<file path="config.mk">
export PLATFORM = ihp-sg13g2
export DESIGN_NAME = fdiv_arbiter_flat
export DESIGN_NICKNAME = d
export VERILOG_FILES = /design/src/rtl/fdiv_arbiter_if.sv /design/src/rtl/fdiv_arbiter.sv /design/src/flat_wrapper.sv
export SDC_FILE = /design/constraint.sdc
export NUM_CORES = 1
export LEC_CHECK = 0
export ABC_AREA = 0
export BUFFER_PORTS_ARGS = -buffer_cell sg13g2_buf_2
export CAP_MARGIN = 10
export CORE_MARGIN = 35
export CORE_UTILIZATION = 42
export DETAILED_ROUTE_END_ITERATION = 8
export GPL_TIMING_DRIVEN = 0
export PLACE_DENSITY = 0.7
export SETUP_SLACK_MARGIN = 0.2
export SLEW_MARGIN = 5
export SYNTH_ARGS = -nofsm -noshare
export SYNTH_HDL_FRONTEND = slang
export SYNTH_SLANG_ARGS = --single-unit
</file>
<file path="constraint.sdc">
create_clock -name clk -period 2.8 [get_ports clk]
set_input_delay 0.42 -clock clk [delete_from_list [all_inputs] [get_ports clk]]
set_output_delay 0.42 -clock clk [all_outputs]
set_load 0.005 [all_outputs]
</file>
<file path="src/rtl/fdiv_arbiter_if.sv">
`default_nettype none
// ============================================================================
// fdiv_arbiter_if : requester, divider and response bundle for fdiv_arbiter
// Revision 1.0
// ============================================================================
interface fdiv_arbiter_if #(
   parameter int TAGW = 4
);
   logic            req0_valid;
   logic            req0_ready;
   logic [31:0]     req0_x;
   logic [31:0]     req0_y;
   logic [TAGW-1:0] req0_tag;

   logic            req1_valid;
   logic            req1_ready;
   logic [31:0]     req1_x;
   logic [31:0]     req1_y;
   logic [TAGW-1:0] req1_tag;

   logic            flush;

   logic [31:0]     div_x;
   logic [31:0]     div_y;
   logic [31:0]     div_res;

   logic            rsp0_valid;
   logic [31:0]     rsp0_res;
   logic [TAGW-1:0] rsp0_tag;
   logic            rsp1_valid;
   logic [31:0]     rsp1_res;
   logic [TAGW-1:0] rsp1_tag;

   logic [3:0]      inflight;
   logic            idle;

   // Environment side: requesters plus the shared divider.
   modport master (
      output req0_valid, req0_x, req0_y, req0_tag,
      output req1_valid, req1_x, req1_y, req1_tag,
      output flush, div_res,
      input  req0_ready, req1_ready, div_x, div_y,
      input  rsp0_valid, rsp0_res, rsp0_tag,
      input  rsp1_valid, rsp1_res, rsp1_tag,
      input  inflight, idle
   );

   modport slave (
      input  req0_valid, req0_x, req0_y, req0_tag,
      input  req1_valid, req1_x, req1_y, req1_tag,
      input  flush, div_res,
      output req0_ready, req1_ready, div_x, div_y,
      output rsp0_valid, rsp0_res, rsp0_tag,
      output rsp1_valid, rsp1_res, rsp1_tag,
      output inflight, idle
   );
endinterface
`default_nettype wire

</file>
<file path="src/rtl/fdiv_arbiter.sv">
`default_nettype none
// ============================================================================
// fdiv_arbiter : two-requester round-robin front end for a pipelined divider
// Revision 1.0
// ============================================================================
module fdiv_arbiter #(
   parameter int LATENCY = 3,
   parameter int TAGW    = 4
) (
   input  logic           clk,
   input  logic           rstn,
   fdiv_arbiter_if.slave  bus
);

   logic                ptr;
   logic                grant0;
   logic                grant1;
   logic                accept;
   logic                retire;

   logic [LATENCY:0]    stg_valid;
   logic [LATENCY:0]    stg_id;
   logic [TAGW-1:0]     stg_tag [LATENCY+1];

   logic [31:0]         div_x_q;
   logic [31:0]         div_y_q;
   logic                rsp0_valid_q;
   logic                rsp1_valid_q;
   logic [31:0]         rsp0_res_q;
   logic [31:0]         rsp1_res_q;
   logic [TAGW-1:0]     rsp0_tag_q;
   logic [TAGW-1:0]     rsp1_tag_q;
   logic [3:0]          inflight_q;

   // Ready is gated by rstn so nothing looks accepted while in reset.
   always_comb begin
      grant0 = 1'b0;
      grant1 = 1'b0;
      if (rstn && !bus.flush) begin
         if (bus.req0_valid && (!bus.req1_valid || !ptr)) begin
            grant0 = 1'b1;
         end else if (bus.req1_valid) begin
            grant1 = 1'b1;
         end
      end
   end

   assign accept = grant0 | grant1;
   assign retire = stg_valid[LATENCY] & ~bus.flush;

   always_ff @(posedge clk or negedge rstn) begin
      if (!rstn) begin
         ptr     <= 1'b0;
         div_x_q <= 32'h0;
         div_y_q <= 32'h0;
      end else if (accept) begin
         ptr     <= grant0;
         div_x_q <= grant1 ? bus.req1_x : bus.req0_x;
         div_y_q <= grant1 ? bus.req1_y : bus.req0_y;
      end
   end

   // Tracking pipe: stage LATENCY lines up with div_res for that operation.
   always_ff @(posedge clk or negedge rstn) begin
      if (!rstn) begin
         stg_valid <= '0;
         stg_id    <= '0;
         for (int i = 0; i <= LATENCY; i++) begin
            stg_tag[i] <= '0;
         end
      end else begin
         stg_valid  <= bus.flush ? '0 : {stg_valid[LATENCY-1:0], accept};
         stg_id     <= {stg_id[LATENCY-1:0], grant1};
         stg_tag[0] <= grant1 ? bus.req1_tag : bus.req0_tag;
         for (int i = 1; i <= LATENCY; i++) begin
            stg_tag[i] <= stg_tag[i-1];
         end
      end
   end

   always_ff @(posedge clk or negedge rstn) begin
      if (!rstn) begin
         rsp0_valid_q <= 1'b0;
         rsp1_valid_q <= 1'b0;
         rsp0_res_q   <= 32'h0;
         rsp1_res_q   <= 32'h0;
         rsp0_tag_q   <= '0;
         rsp1_tag_q   <= '0;
      end else begin
         rsp0_valid_q <= retire & ~stg_id[LATENCY];
         rsp1_valid_q <= retire &  stg_id[LATENCY];
         if (retire && !stg_id[LATENCY]) begin
            rsp0_res_q <= bus.div_res;
            rsp0_tag_q <= stg_tag[LATENCY];
         end
         if (retire && stg_id[LATENCY]) begin
            rsp1_res_q <= bus.div_res;
            rsp1_tag_q <= stg_tag[LATENCY];
         end
      end
   end

   always_ff @(posedge clk or negedge rstn) begin
      if (!rstn) begin
         inflight_q <= 4'd0;
      end else if (bus.flush) begin
         inflight_q <= 4'd0;
      end else if (accept && !retire) begin
         inflight_q <= inflight_q + 4'd1;
      end else if (retire && !accept) begin
         inflight_q <= inflight_q - 4'd1;
      end
   end

   assign bus.req0_ready = grant0;
   assign bus.req1_ready = grant1;
   assign bus.div_x      = div_x_q;
   assign bus.div_y      = div_y_q;
   assign bus.rsp0_valid = rsp0_valid_q;
   assign bus.rsp1_valid = rsp1_valid_q;
   assign bus.rsp0_res   = rsp0_res_q;
   assign bus.rsp1_res   = rsp1_res_q;
   assign bus.rsp0_tag   = rsp0_tag_q;
   assign bus.rsp1_tag   = rsp1_tag_q;
   assign bus.inflight   = inflight_q;
   assign bus.idle       = (inflight_q == 4'd0) && !rsp0_valid_q && !rsp1_valid_q;

endmodule
`default_nettype wire

</file>
<file path="src/flat_wrapper.sv">
// flat-port wrapper written by rule: the top's interface ports become plain ports
module fdiv_arbiter_flat 
#(
   parameter int LATENCY = 3,
   parameter int TAGW    = 4
)
  (clk, rstn, bus_req0_valid, bus_req0_x, bus_req0_y, bus_req0_tag, bus_req1_valid, bus_req1_x, bus_req1_y, bus_req1_tag, bus_flush, bus_div_res, bus_req0_ready, bus_req1_ready, bus_div_x, bus_div_y, bus_rsp0_valid, bus_rsp0_res, bus_rsp0_tag, bus_rsp1_valid, bus_rsp1_res, bus_rsp1_tag, bus_inflight, bus_idle);
  fdiv_arbiter_if #(.TAGW(TAGW)) bus_i ();
  input  logic clk;
  input  logic rstn;
  input wire logic [$bits(bus_i.req0_valid)-1:0] bus_req0_valid;
  input wire logic [$bits(bus_i.req0_x)-1:0] bus_req0_x;
  input wire logic [$bits(bus_i.req0_y)-1:0] bus_req0_y;
  input wire logic [$bits(bus_i.req0_tag)-1:0] bus_req0_tag;
  input wire logic [$bits(bus_i.req1_valid)-1:0] bus_req1_valid;
  input wire logic [$bits(bus_i.req1_x)-1:0] bus_req1_x;
  input wire logic [$bits(bus_i.req1_y)-1:0] bus_req1_y;
  input wire logic [$bits(bus_i.req1_tag)-1:0] bus_req1_tag;
  input wire logic [$bits(bus_i.flush)-1:0] bus_flush;
  input wire logic [$bits(bus_i.div_res)-1:0] bus_div_res;
  output wire logic [$bits(bus_i.req0_ready)-1:0] bus_req0_ready;
  output wire logic [$bits(bus_i.req1_ready)-1:0] bus_req1_ready;
  output wire logic [$bits(bus_i.div_x)-1:0] bus_div_x;
  output wire logic [$bits(bus_i.div_y)-1:0] bus_div_y;
  output wire logic [$bits(bus_i.rsp0_valid)-1:0] bus_rsp0_valid;
  output wire logic [$bits(bus_i.rsp0_res)-1:0] bus_rsp0_res;
  output wire logic [$bits(bus_i.rsp0_tag)-1:0] bus_rsp0_tag;
  output wire logic [$bits(bus_i.rsp1_valid)-1:0] bus_rsp1_valid;
  output wire logic [$bits(bus_i.rsp1_res)-1:0] bus_rsp1_res;
  output wire logic [$bits(bus_i.rsp1_tag)-1:0] bus_rsp1_tag;
  output wire logic [$bits(bus_i.inflight)-1:0] bus_inflight;
  output wire logic [$bits(bus_i.idle)-1:0] bus_idle;
  assign bus_i.req0_valid = bus_req0_valid;
  assign bus_i.req0_x = bus_req0_x;
  assign bus_i.req0_y = bus_req0_y;
  assign bus_i.req0_tag = bus_req0_tag;
  assign bus_i.req1_valid = bus_req1_valid;
  assign bus_i.req1_x = bus_req1_x;
  assign bus_i.req1_y = bus_req1_y;
  assign bus_i.req1_tag = bus_req1_tag;
  assign bus_i.flush = bus_flush;
  assign bus_i.div_res = bus_div_res;
  assign bus_req0_ready = bus_i.req0_ready;
  assign bus_req1_ready = bus_i.req1_ready;
  assign bus_div_x = bus_i.div_x;
  assign bus_div_y = bus_i.div_y;
  assign bus_rsp0_valid = bus_i.rsp0_valid;
  assign bus_rsp0_res = bus_i.rsp0_res;
  assign bus_rsp0_tag = bus_i.rsp0_tag;
  assign bus_rsp1_valid = bus_i.rsp1_valid;
  assign bus_rsp1_res = bus_i.rsp1_res;
  assign bus_rsp1_tag = bus_i.rsp1_tag;
  assign bus_inflight = bus_i.inflight;
  assign bus_idle = bus_i.idle;
  fdiv_arbiter #(.LATENCY(LATENCY), .TAGW(TAGW)) u_core (.clk(clk), .rstn(rstn), .bus(bus_i));
endmodule
</file>
After elaboration in Yosys (flattened, before gate mapping)

Index checks and enable logic that the tools add are counted.
Widths: inputs -> output; s select.

Add/subtract/negate cells: 2
Mux-type cells: 12
Bitwise gates (word level): 6
Reductions and logical operators: 19

Operators with widths:

| operator            | count |
|---|---|
| $mux 32             | 2 |
| $mux 4              | 5 |
| $logic_and 1x1->1   | 8 |
| $logic_not 1->1     | 8 |
| $mux 1              | 5 |
| $add 4x1->4 const B | 1 |
| $logic_not 4->1     | 1 |
| $sub 4x1->4 const B | 1 |
| $and 1x1->1         | 3 |
| $reduce_bool 3->1   | 1 |
| $not 1->1           | 2 |
| $logic_or 1x1->1    | 1 |
| $or 1x1->1          | 1 |

Flip-flop bits (word level): 167
Bits of input ports: 173
Output and inout port bits: 145
Word-level logic and storage cells: 55

Logic depth before layout (Yosys ltp)

Gate-level depths: netlist of run 1.

Depth after elaboration: 11
Depth in mapped cells: 9
Depth with buffers taken out: 6

Worst setup path after synthesis of run 1

No wires, ideal clock.

Path kind: input -> output
From: input bus_flush
To: output bus_req1_ready
Arrival time: 877 ps
Required time: 2380 ps
Slack: 1503 ps
Cell stages on the path: 6
Path through: buf_8 > nor2b_2 > nand2_2 > a21oi_2 > buf_8 > buf_8

Word-level cells in the longest chain between the ends: 3

RTL lines:

| element           | line               | text |
|---|---|---|
| start, declared   | flat_wrapper.sv:19 | `input wire logic [$bits(bus_i.flush)-1:0] bus_flush;` |
| $logic_not 1->1   | fdiv_arbiter.sv:39 | `if (rstn && !bus.flush) begin` |
| $logic_and 1x1->1 | fdiv_arbiter.sv:39 |  |
| $mux 1            | fdiv_arbiter.sv:39 |  |
| end, declared     | flat_wrapper.sv:22 | `output wire logic [$bits(bus_i.req1_ready)-1:0] bus_req1_ready;` |

No other way between the ends.

Worst setup path in the final report of run 1

From: input rstn
To: output bus_req1_ready

Word-level cells in the longest chain between the ends: 2

RTL lines:

| element           | line               | text |
|---|---|---|
| start, declared   | flat_wrapper.sv:10 | `input logic rstn;` |
| $logic_and 1x1->1 | fdiv_arbiter.sv:39 |  |
| $mux 1            | fdiv_arbiter.sv:39 |  |

No other way between the ends.

==> results of run 1 <==
[final cells by class]
| class | instances | area [um^2] |
|---|---|---|
| Clock buffer | 49 | 1500 |
| Timing Repair Buffer | 379 | 3330 |
| Inverter | 69 | 381 |
| Sequential cell | 167 | 8180 |
| Fill cell | 1420 | 11300 |
| Multi-Input combinational cell | 254 | 3150 |
| Buffer | 35 | 711 |
| Clock inverter | 7 | 38.1 |
[critical path, delay by kind of cell]
family                 cells  cell delay [ns]
buffers and inverters      9             1.24
AOI/OAI and AO/OA          1             0.08
and+or+nand+nor            2             0.28
[stage by stage]
step / cells / worst slack (ns)
after floorplan: 525 / 1.50
after global placement: 841 / -0.595
after detailed placement: 904 / 0.164
after CTS: 960 / 0.234
after global routing: 960 / 0.265
final: 960 / 0.356
[per-layer routing]
layer / wire length (um) / vias to the layer above / global-route usage (%) / share of wire, %
Metal5: 0 / - / 0 / 0
Metal4: 474 / 0 / 0 / 1.3
Metal3: 19100 / 75 / 15.2 / 54
Metal2: 15700 / 2448 / 16.1 / 45
Metal1: - / 2834 / - / -
[registers in the layout, summed over array words and instances (netlist names), 16 cells and up]
signal	count
u_core.bus.rsp1_res	32
u_core.stg_tag	16
u_core.bus.div_x	32
u_core.bus.div_y	32
u_core.bus.rsp0_res	32
[power by group]
group	internal (W)	switching [W]	total [W]
sequential	0.00361	0.0000981	0.00371
clock	0.00170	0.000758	0.00246
combinational	0.000354	0.000316	0.000670
total	0.00566	0.00117	0.00684
[layout by cell type, fill, tap and decap left out]
| master | instances |
|---|---|
| nand2b_1 | 3 |
| buf_4 | 6 |
| nand3_1 | 2 |
| a221oi_1 | 1 |
| inv_4 | 1 |
| buf_2 | 323 |
| buf_16 | 18 |
| nor2b_2 | 2 |
| inv_1 | 75 |
| nor2_1 | 5 |
| xnor2_1 | 2 |
| nand2_2 | 2 |
| dfrbpq_1 | 167 |
| a21oi_2 | 2 |
| nand2_1 | 4 |
| o21ai_1 | 72 |
| or3_1 | 2 |
| buf_1 | 63 |
| and2_1 | 1 |
| nor4_1 | 4 |
| nor2_2 | 1 |
| a21oi_1 | 3 |
| a22oi_1 | 66 |
| mux2_1 | 76 |
| buf_8 | 53 |
| nor2b_1 | 5 |
| or2_1 | 1 |
[cells by family (layout without fill, tap and decap cells)]
kind of cell              after synthesis  count (layout)
buffers and inverters                 104             539
and+or+nand+nor                        32              32
DFF                                   167             167
muxes                                  76              76
AOI/OAI and AO/OA                     144             144
xor gates and xnor gates                2               2
[how the worst min path moves through the flow]
stage	end	slack, ns	cells after the start
finish	u_core.stg_tag[6]$_DFF_PN0_	0.19	0
global route	u_core.stg_tag[6]$_DFF_PN0_	0.17	0
CTS	u_core.stg_tag[6]$_DFF_PN0_	0.17	0
detailed placement	u_core.stg_tag[9]$_DFF_PN0_	0.18	0
global placement	u_core.stg_tag[11]$_DFF_PN0_	0.18	0
floorplan	u_core.stg_id[1]$_DFF_PN0_	0.18	0
==> metrics.cfg, run 1 <==
[worst_setup_path]
cpMostUsedCell=buf_1
criticalPathCategory=input port to output pin
reg2reg_depth=8
cp-end-kind=output pin
cp.required_ns=2.38
regToRegSetupSlack_ns=1.30
endpoint=bus_req1_ready
cp_max_fo=8
critPathLaunchType=input port
startpoint=rstn
worstPathArrival_ns=2.02
worstPathCellList=buf_2 > buf_1 > buf_1 > buf_1 > buf_1 > nor2b_2 > nand2_2 > a21oi_2 > buf_8 > buf_8 > buf_2 > buf_2
reg2reg_from=u_core.stg_valid[3]$_DFF_PN0_
max_stage_delay_ns=0.22
slowest_stage=buf_1
reg2reg_to=u_core.bus.rsp0_res[27]$_DFFE_PN0P_

[min_path]
hp-class=flop to flop
holdCritStartpoint=u_core.stg_tag[10]$_DFF_PN0_

[outcome]
status=finished with violations
violations=max-fanout violations

[clocking]
cts_root_buf=buf_8
cts_hold_buf=0
cts_htree_levels=5
clk_latency_ns=0.37
postCtsSetupRepairBufs=0
numCtsBuffers=49
clkTransAtPathRegs_ns=0.03
cts_tree=built
cts_sinks=167
clockBufferDepth=3
cts_resized=0

[power]
vdd_drop_max_uv=3410
p_leak_nw=858
pwr_density_cell_mw_per_mm2=395
finalPower_w=0.00684

[drt]
via_count=5357
drt_first_pass_iters=4
wirelength_um=35300
drtIter0Drc=257
ant_nets=0
drc=0
vias_per_cell=5.58
wire_per_inst_um=36.8

[synth]
synth_top_area_share_pct=65.9
synth_comb_area_leader=compound AO/OA/AOI/OAI gates
synth_nets=698
synth-simple-area-share_pct=2.42
avgSynthCellArea_um2=23.7
synth-xor-area-share_pct=0.234
ys_types=27
syn_area_mm2=0.0124
ys_ff_latch=167
synth_common_cells=dfrbpq_1, mux2_1, o21ai_1
syn_inst=525
synth_top_flop_cell=dfrbpq_1
synth_area_leaders=dfrbpq_1, mux2_1, a22oi_1, o21ai_1, buf_8
synth_top_area_cell=dfrbpq_1
synth_compound_area_share_pct=11.6
yosys_warnings=1
ys_seq_area_share_pct=65.9
synth_most_common_cell=dfrbpq_1
synthMuxAreaShare_pct=11.1

[final_layout]
diodes=0
fin_nets=1128
area_growth_pct=39.2
fin_util_pct=60.5
final_area_mm2=0.0173
drive_gt1_share_pct=42.5

[placed_design]
placed_cell_area_mm2=0.0157
port_buffers=316
place_congestion=0.639
dp_hpwl_um=29800

[sta]
fmax_mhz=409
setup_violations=0
final.min_clock_period_ns=2.44
fin_crit_sh_pct=87.3
slew_viol_final=0
slew_headroom_pct=87.0
rsz0062_at_grt=no
fin_skew_ns=0.00714
timing_hold_violations_final=0
fin_setup_tns_ns=0
drv_fanout=1
tightest_slew_ns=0.325
whs_ns=0.185

[floorplanning]
fp.dieW_um=242
initial_utilization_pct=43.5
rows=44
io_pins=318
core_area_mm2=0.0286
taps=0
dieArea_mm2=0.0586
die_h_um=242

[global_route]
antenna_found_initial=0
overflow=0
grt_use_total_pct=7.83
grt_max_degree=17
grt_first_pass_wirelength_um=48800
first_global_vias=5837

[run]
drv_cap=0

No activity file was read; power rests on OpenSTA's default activity.
==> run 2: changes to the inputs <==
--- a/config.mk
+++ b/config.mk
@@ -8,10 +8,11 @@
 export ABC_AREA = 0
 export BUFFER_PORTS_ARGS = -buffer_cell sg13g2_buf_2
 export CAP_MARGIN = 10
-export CORE_MARGIN = 35
+export CORE_MARGIN = 25
 export CORE_UTILIZATION = 42
 export DETAILED_ROUTE_END_ITERATION = 8
 export GPL_TIMING_DRIVEN = 0
+export MAX_ROUTING_LAYER = Metal4
 export PLACE_DENSITY = 0.7
 export SETUP_SLACK_MARGIN = 0.2
 export SLEW_MARGIN = 5
==> run 2 against run 1 <==
The flow still finishes with violations (max-fanout violations). Sequential cell count did not move. Critical path depth is 1 lower. Register-to-register slack worse by 0.06 ns. Power about the same. Clock power hardly changed. Critical path type unchanged. Final area barely moved. Hold slack improved by 0.0030 ns. Clock skew about the same. Highest routed layer unchanged.
==> metrics.cfg, run 2 (synthesis gave the netlist of run 1 again) <==
[outcome]
violations=max-fanout violations
status=finished with violations

[clocking]
cts_hold_buf=0
cts_resized=0
postCtsSetupRepairBufs=0
cts_htree_levels=5
clockBufferDepth=3
cts_root_buf=buf_8
cts_tree=built
cts_sinks=167
clk_latency_ns=0.38
clkTransAtPathRegs_ns=0.03
numCtsBuffers=49

[worst_setup_path]
cpMostUsedCell=buf_1
worstPathArrival_ns=1.76
reg2reg_depth=8
max_stage_delay_ns=0.23
slowest_stage=buf_1
cp.required_ns=2.38
cp_max_fo=8
worstPathCellList=buf_2 > buf_1 > buf_1 > buf_1 > buf_1 > nor2b_2 > nand2_2 > a21oi_2 > buf_8 > buf_8 > buf_2
critPathLaunchType=input port
cp-end-kind=output pin
criticalPathCategory=input port to output pin

[sta]
slew_headroom_pct=88.6
fin_crit_sh_pct=77.7
tightest_slew_ns=0.287
final.min_clock_period_ns=2.18
timing_hold_violations_final=0
rsz0062_at_grt=no
whs_ns=0.188
setup_violations=0
drv_fanout=1
fin_skew_ns=0.00669
fmax_mhz=460
slew_viol_final=0

[drt]
wire_per_inst_um=34.1
ant_nets=0
drc=0
drtIter0Drc=210
vias_per_cell=5.55
via_count=5323
wirelength_um=32700
drt_first_pass_iters=4

[power]
vdd_drop_max_uv=5500
pwr_density_cell_mw_per_mm2=396
seq_power_share_pct=54.2
p_sw_share_pct=17.2
p_leak_nw=896
internal_power_w=0.00566
p_switching_w=0.00118
finalPower_w=0.00684
pwr-share-clk_pct=36.2
pwr-share-comb_pct=9.6

[placed_design]
dp_hpwl_um=26800
place_congestion=0.808
port_buffers=316
placed_cell_area_mm2=0.0157

[final_layout]
diodes=0
fillers=1443
final_cell_mix=buf_2, dfrbpq_1, mux2_1, inv_1, o21ai_1
final_area_mm2=0.0173
drive_gt1_share_pct=42.4
area_growth_pct=39.1
fin_nets=1127
final_common_cell=buf_2

[global_route]
metal2_usage_pct=19.2
metal3_usage_pct=15.8
grt.metal4_usage_pct=0.0181
antenna_found_initial=0
grt_first_pass_wirelength_um=46200
grt_max_degree=17
first_global_vias=5922
busiest_layer=Metal2
overflow=0
grt_use_total_pct=12.0

[floorplanning]
initial_utilization_pct=42.6
fp.dieW_um=222
die_h_um=222
core_area_mm2=0.0291
taps=0
rows=45
dieArea_mm2=0.0493
io_pins=318

[min_path]
hp-class=flop to flop
worstHoldPathCells=0

[run]
drv_cap=0

[run 2: path summary, 6_finish.rpt]
kind,end,start,slack (ns)
max in group asynchronous,u_core.bus.rsp0_res[1]$_DFFE_PN0P_,rstn,1.56
worst min-delay path,u_core.stg_tag[5]$_DFF_PN0_,u_core.stg_tag[9]$_DFF_PN0_,0.19
worst max register to register,u_core.bus.rsp0_res[16]$_DFFE_PN0P_,u_core.stg_valid[3]$_DFF_PN0_,1.24
min in group asynchronous,u_core.stg_valid[2]$_DFF_PN0_,rstn,0.52
worst min register to register,u_core.stg_tag[5]$_DFF_PN0_,u_core.stg_tag[9]$_DFF_PN0_,0.19
worst max-delay path,bus_req1_ready,rstn,0.62
[run 2: cell type report]
type | count | area (um^2) | share of cell area [%]
clock inverter | 7 | 38.1 | 0.220
clock buffer | 49 | 1500 | 8.70
multi-input combinational | 254 | 3150 | 18.2
buffer | 35 | 711 | 4.12
timing repair buffer | 378 | 3320 | 19.2
sequential | 167 | 8180 | 47.3
inverter | 69 | 381 | 2.20
[run 2: through the flow]
step                      instances  util (%)  setup TNS (ns)  setup WS (ns)
after floorplan                 525         -               0           1.50
after global routing            959      59.3               0          0.509
after CTS                       959      59.3               0          0.605
final                           959      59.3               0          0.624
after detailed placement        903      54.0               0          0.322
after global placement          841      52.5          -27.02         -0.570
[run 2: per-layer routing]
metal | share of wire [%] | wire [um]
Metal4 | 1.0 | 328
Metal5 | 0 | 0
Metal3 | 52 | 16900
Metal2 | 47 | 15500
[run 2: power groups by stage]
stage	clock, W	sequential [W]	combinational, W
after CTS	0.00250	0.00371	0.000667
after global placement	0	0.00374	0.000636
after floorplan	0	0.00372	0.000221
final	0.00248	0.00371	0.000656
after detailed placement	0	0.00373	0.000668
after global routing	0.00262	0.00373	0.000721
[run 2: critical path: cells and delay by family]
kind / cells / cell delay (ns)
buf+inv: 8 / 0.96
compound gates: 1 / 0.08
simple gates: 2 / 0.29
==> run 3: changes to the inputs <==
==> constraint.sdc (replaced) <==
create_clock -name clk -period 2.2 [get_ports clk]
set_input_delay 0.33 -clock clk [delete_from_list [all_inputs] [get_ports clk]]
set_output_delay 0.33 -clock clk [all_outputs]
set_load 0.005 [all_outputs]
==> run 3 against run 2 <==
The run still ends with max-fanout violations unresolved. Core utilization is essentially flat. Critical path depth unchanged. Sequential share of layout area barely moved. Sequential power is 27% higher. Routed wire length about the same. Clock-buffer cell count is the same.
==> metrics.cfg, run 3 (synthesis gave the netlist of run 1 again) <==
[sta]
whs_ns=0.152
final.min_clock_period_ns=1.86
slew_headroom_pct=88.6
timing_hold_violations_final=0
setup_violations=0
fin_skew_ns=0.00670
drv_fanout=1
tightest_slew_ns=0.287
slew_viol_final=0
fin_crit_sh_pct=84.5
rsz0062_at_grt=no
fmax_mhz=538

[drt]
wire_per_inst_um=34.1
drt_first_pass_iters=4
wirelength_um=32700
dr_wl_metal3_um=16900
metal4_length_um=376
via_count=5360
vias_per_cell=5.59
metal2_length_um=15400
ant_nets=0
drtIter0Drc=190
drc=0

[clocking]
cts_tree=built
cts_hold_buf=0
numCtsBuffers=49
cts_sinks=167
cts_htree_levels=5
cts_root_buf=buf_8
clockBufferDepth=3
clkTransAtPathRegs_ns=0.03
clk_latency_ns=0.37

[final_layout]
fin_util_pct=59.3
final_cell_mix=buf_2, dfrbpq_1, mux2_1, inv_1, o21ai_1
final_area_mm2=0.0173
area_growth_pct=39.2
diodes=0
drive_gt1_share_pct=42.8
final_common_cell=buf_2
fin_nets=1127

[worst_setup_path]
reg2reg_from=u_core.stg_valid[3]$_DFF_PN0_
cp.required_ns=1.87
critPathLaunchType=input port
criticalPathCategory=input port to output pin
cp-end-kind=output pin
startpoint=rstn
worstPathArrival_ns=1.53
cp_max_fo=8

[placed_design]
place_congestion=0.808
placed_cell_area_mm2=0.0157
port_buffers=316
dp_hpwl_um=26800

[global_route]
grt_use_total_pct=12.0
first_global_vias=5922
grt_max_degree=17
overflow=0
grt_first_pass_wirelength_um=46200
antenna_found_initial=0

[min_path]
hp-class=input port to flop
holdCritStartpoint=bus_div_res[21]

[outcome]
status=finished with violations
violations=max-fanout violations

[floorplanning]
initial_utilization_pct=42.6
fp.dieW_um=222
dieArea_mm2=0.0493
die_h_um=222
rows=45
taps=0
io_pins=318
core_area_mm2=0.0291

[power]
pwr_density_cell_mw_per_mm2=503
vdd_drop_max_uv=6980
finalPower_w=0.00871
p_leak_nw=895

[run]
drv_cap=0

-- run 3: metrics by stage --
stage	cells	worst slack, ns	TNS, ns
floorplan	525	1.08	0
global placement	841	-0.990	-123.12
detailed placement	903	-0.188	-4.64
CTS	959	0.273	0
global route	959	0.224	0
finish	959	0.340	0
-- run 3: layout make-up --
type	instances	area [um^2]
Inverter	69	381
Sequential cell	167	8180
Clock buffer	49	1500
Timing Repair Buffer	378	3330
Multi-Input combinational cell	254	3150
Buffer	35	711
Fill cell	1445	11900
Clock inverter	7	38.1
-- run 3: final timing paths --
| path | end | slack, ns | cells after the start |
|---|---|---|---|
| worst max-delay path | bus_req1_ready | 0.34 | 11 |
| worst min-delay path | u_core.bus.rsp1_res[21]$_DFFE_PN0P_ | 0.15 | 2 |
| worst max register to register | u_core.bus.rsp0_res[16]$_DFFE_PN0P_ | 0.63 | 8 |
| worst min register to register | u_core.stg_tag[5]$_DFF_PN0_ | 0.19 | 0 |
| max in group asynchronous | u_core.bus.rsp0_res[1]$_DFFE_PN0P_ | 1.07 | 5 |
| min in group asynchronous | u_core.stg_valid[2]$_DFF_PN0_ | 0.42 | 3 |
-- run 3: per-layer routing --
| layer | part of all wire [%] | global-route usage [%] |
|---|---|---|
| Metal5 | 0 | - |
| Metal4 | 1.1 | 0.0181 |
| Metal3 | 52 | 15.8 |
| Metal2 | 47 | 19.2 |
-- run 3: critical path, stage by stage --
cell and delay (ns):
buf_2 0.05, buf_1 0.14, buf_1 0.15, buf_1 0.13, buf_4 0.15, nor2b_2 0.15, nand2_2 0.08, a21oi_2 0.08
buf_8 0.11, buf_8 0.08, buf_2 0.07
-- run 3: what timing repair did --
action                                  CTS  global route
setup buffers                             0             0
resized for setup                         2             2
endpoints found under the setup margin    9            11
-- run 3: power by group --
group	switching, W	total (W)	internal [W]
Sequential	0.000127	0.00472	0.00459
Clock	0.000986	0.00315	0.00217
Combinational	0.000385	0.000835	0.000450
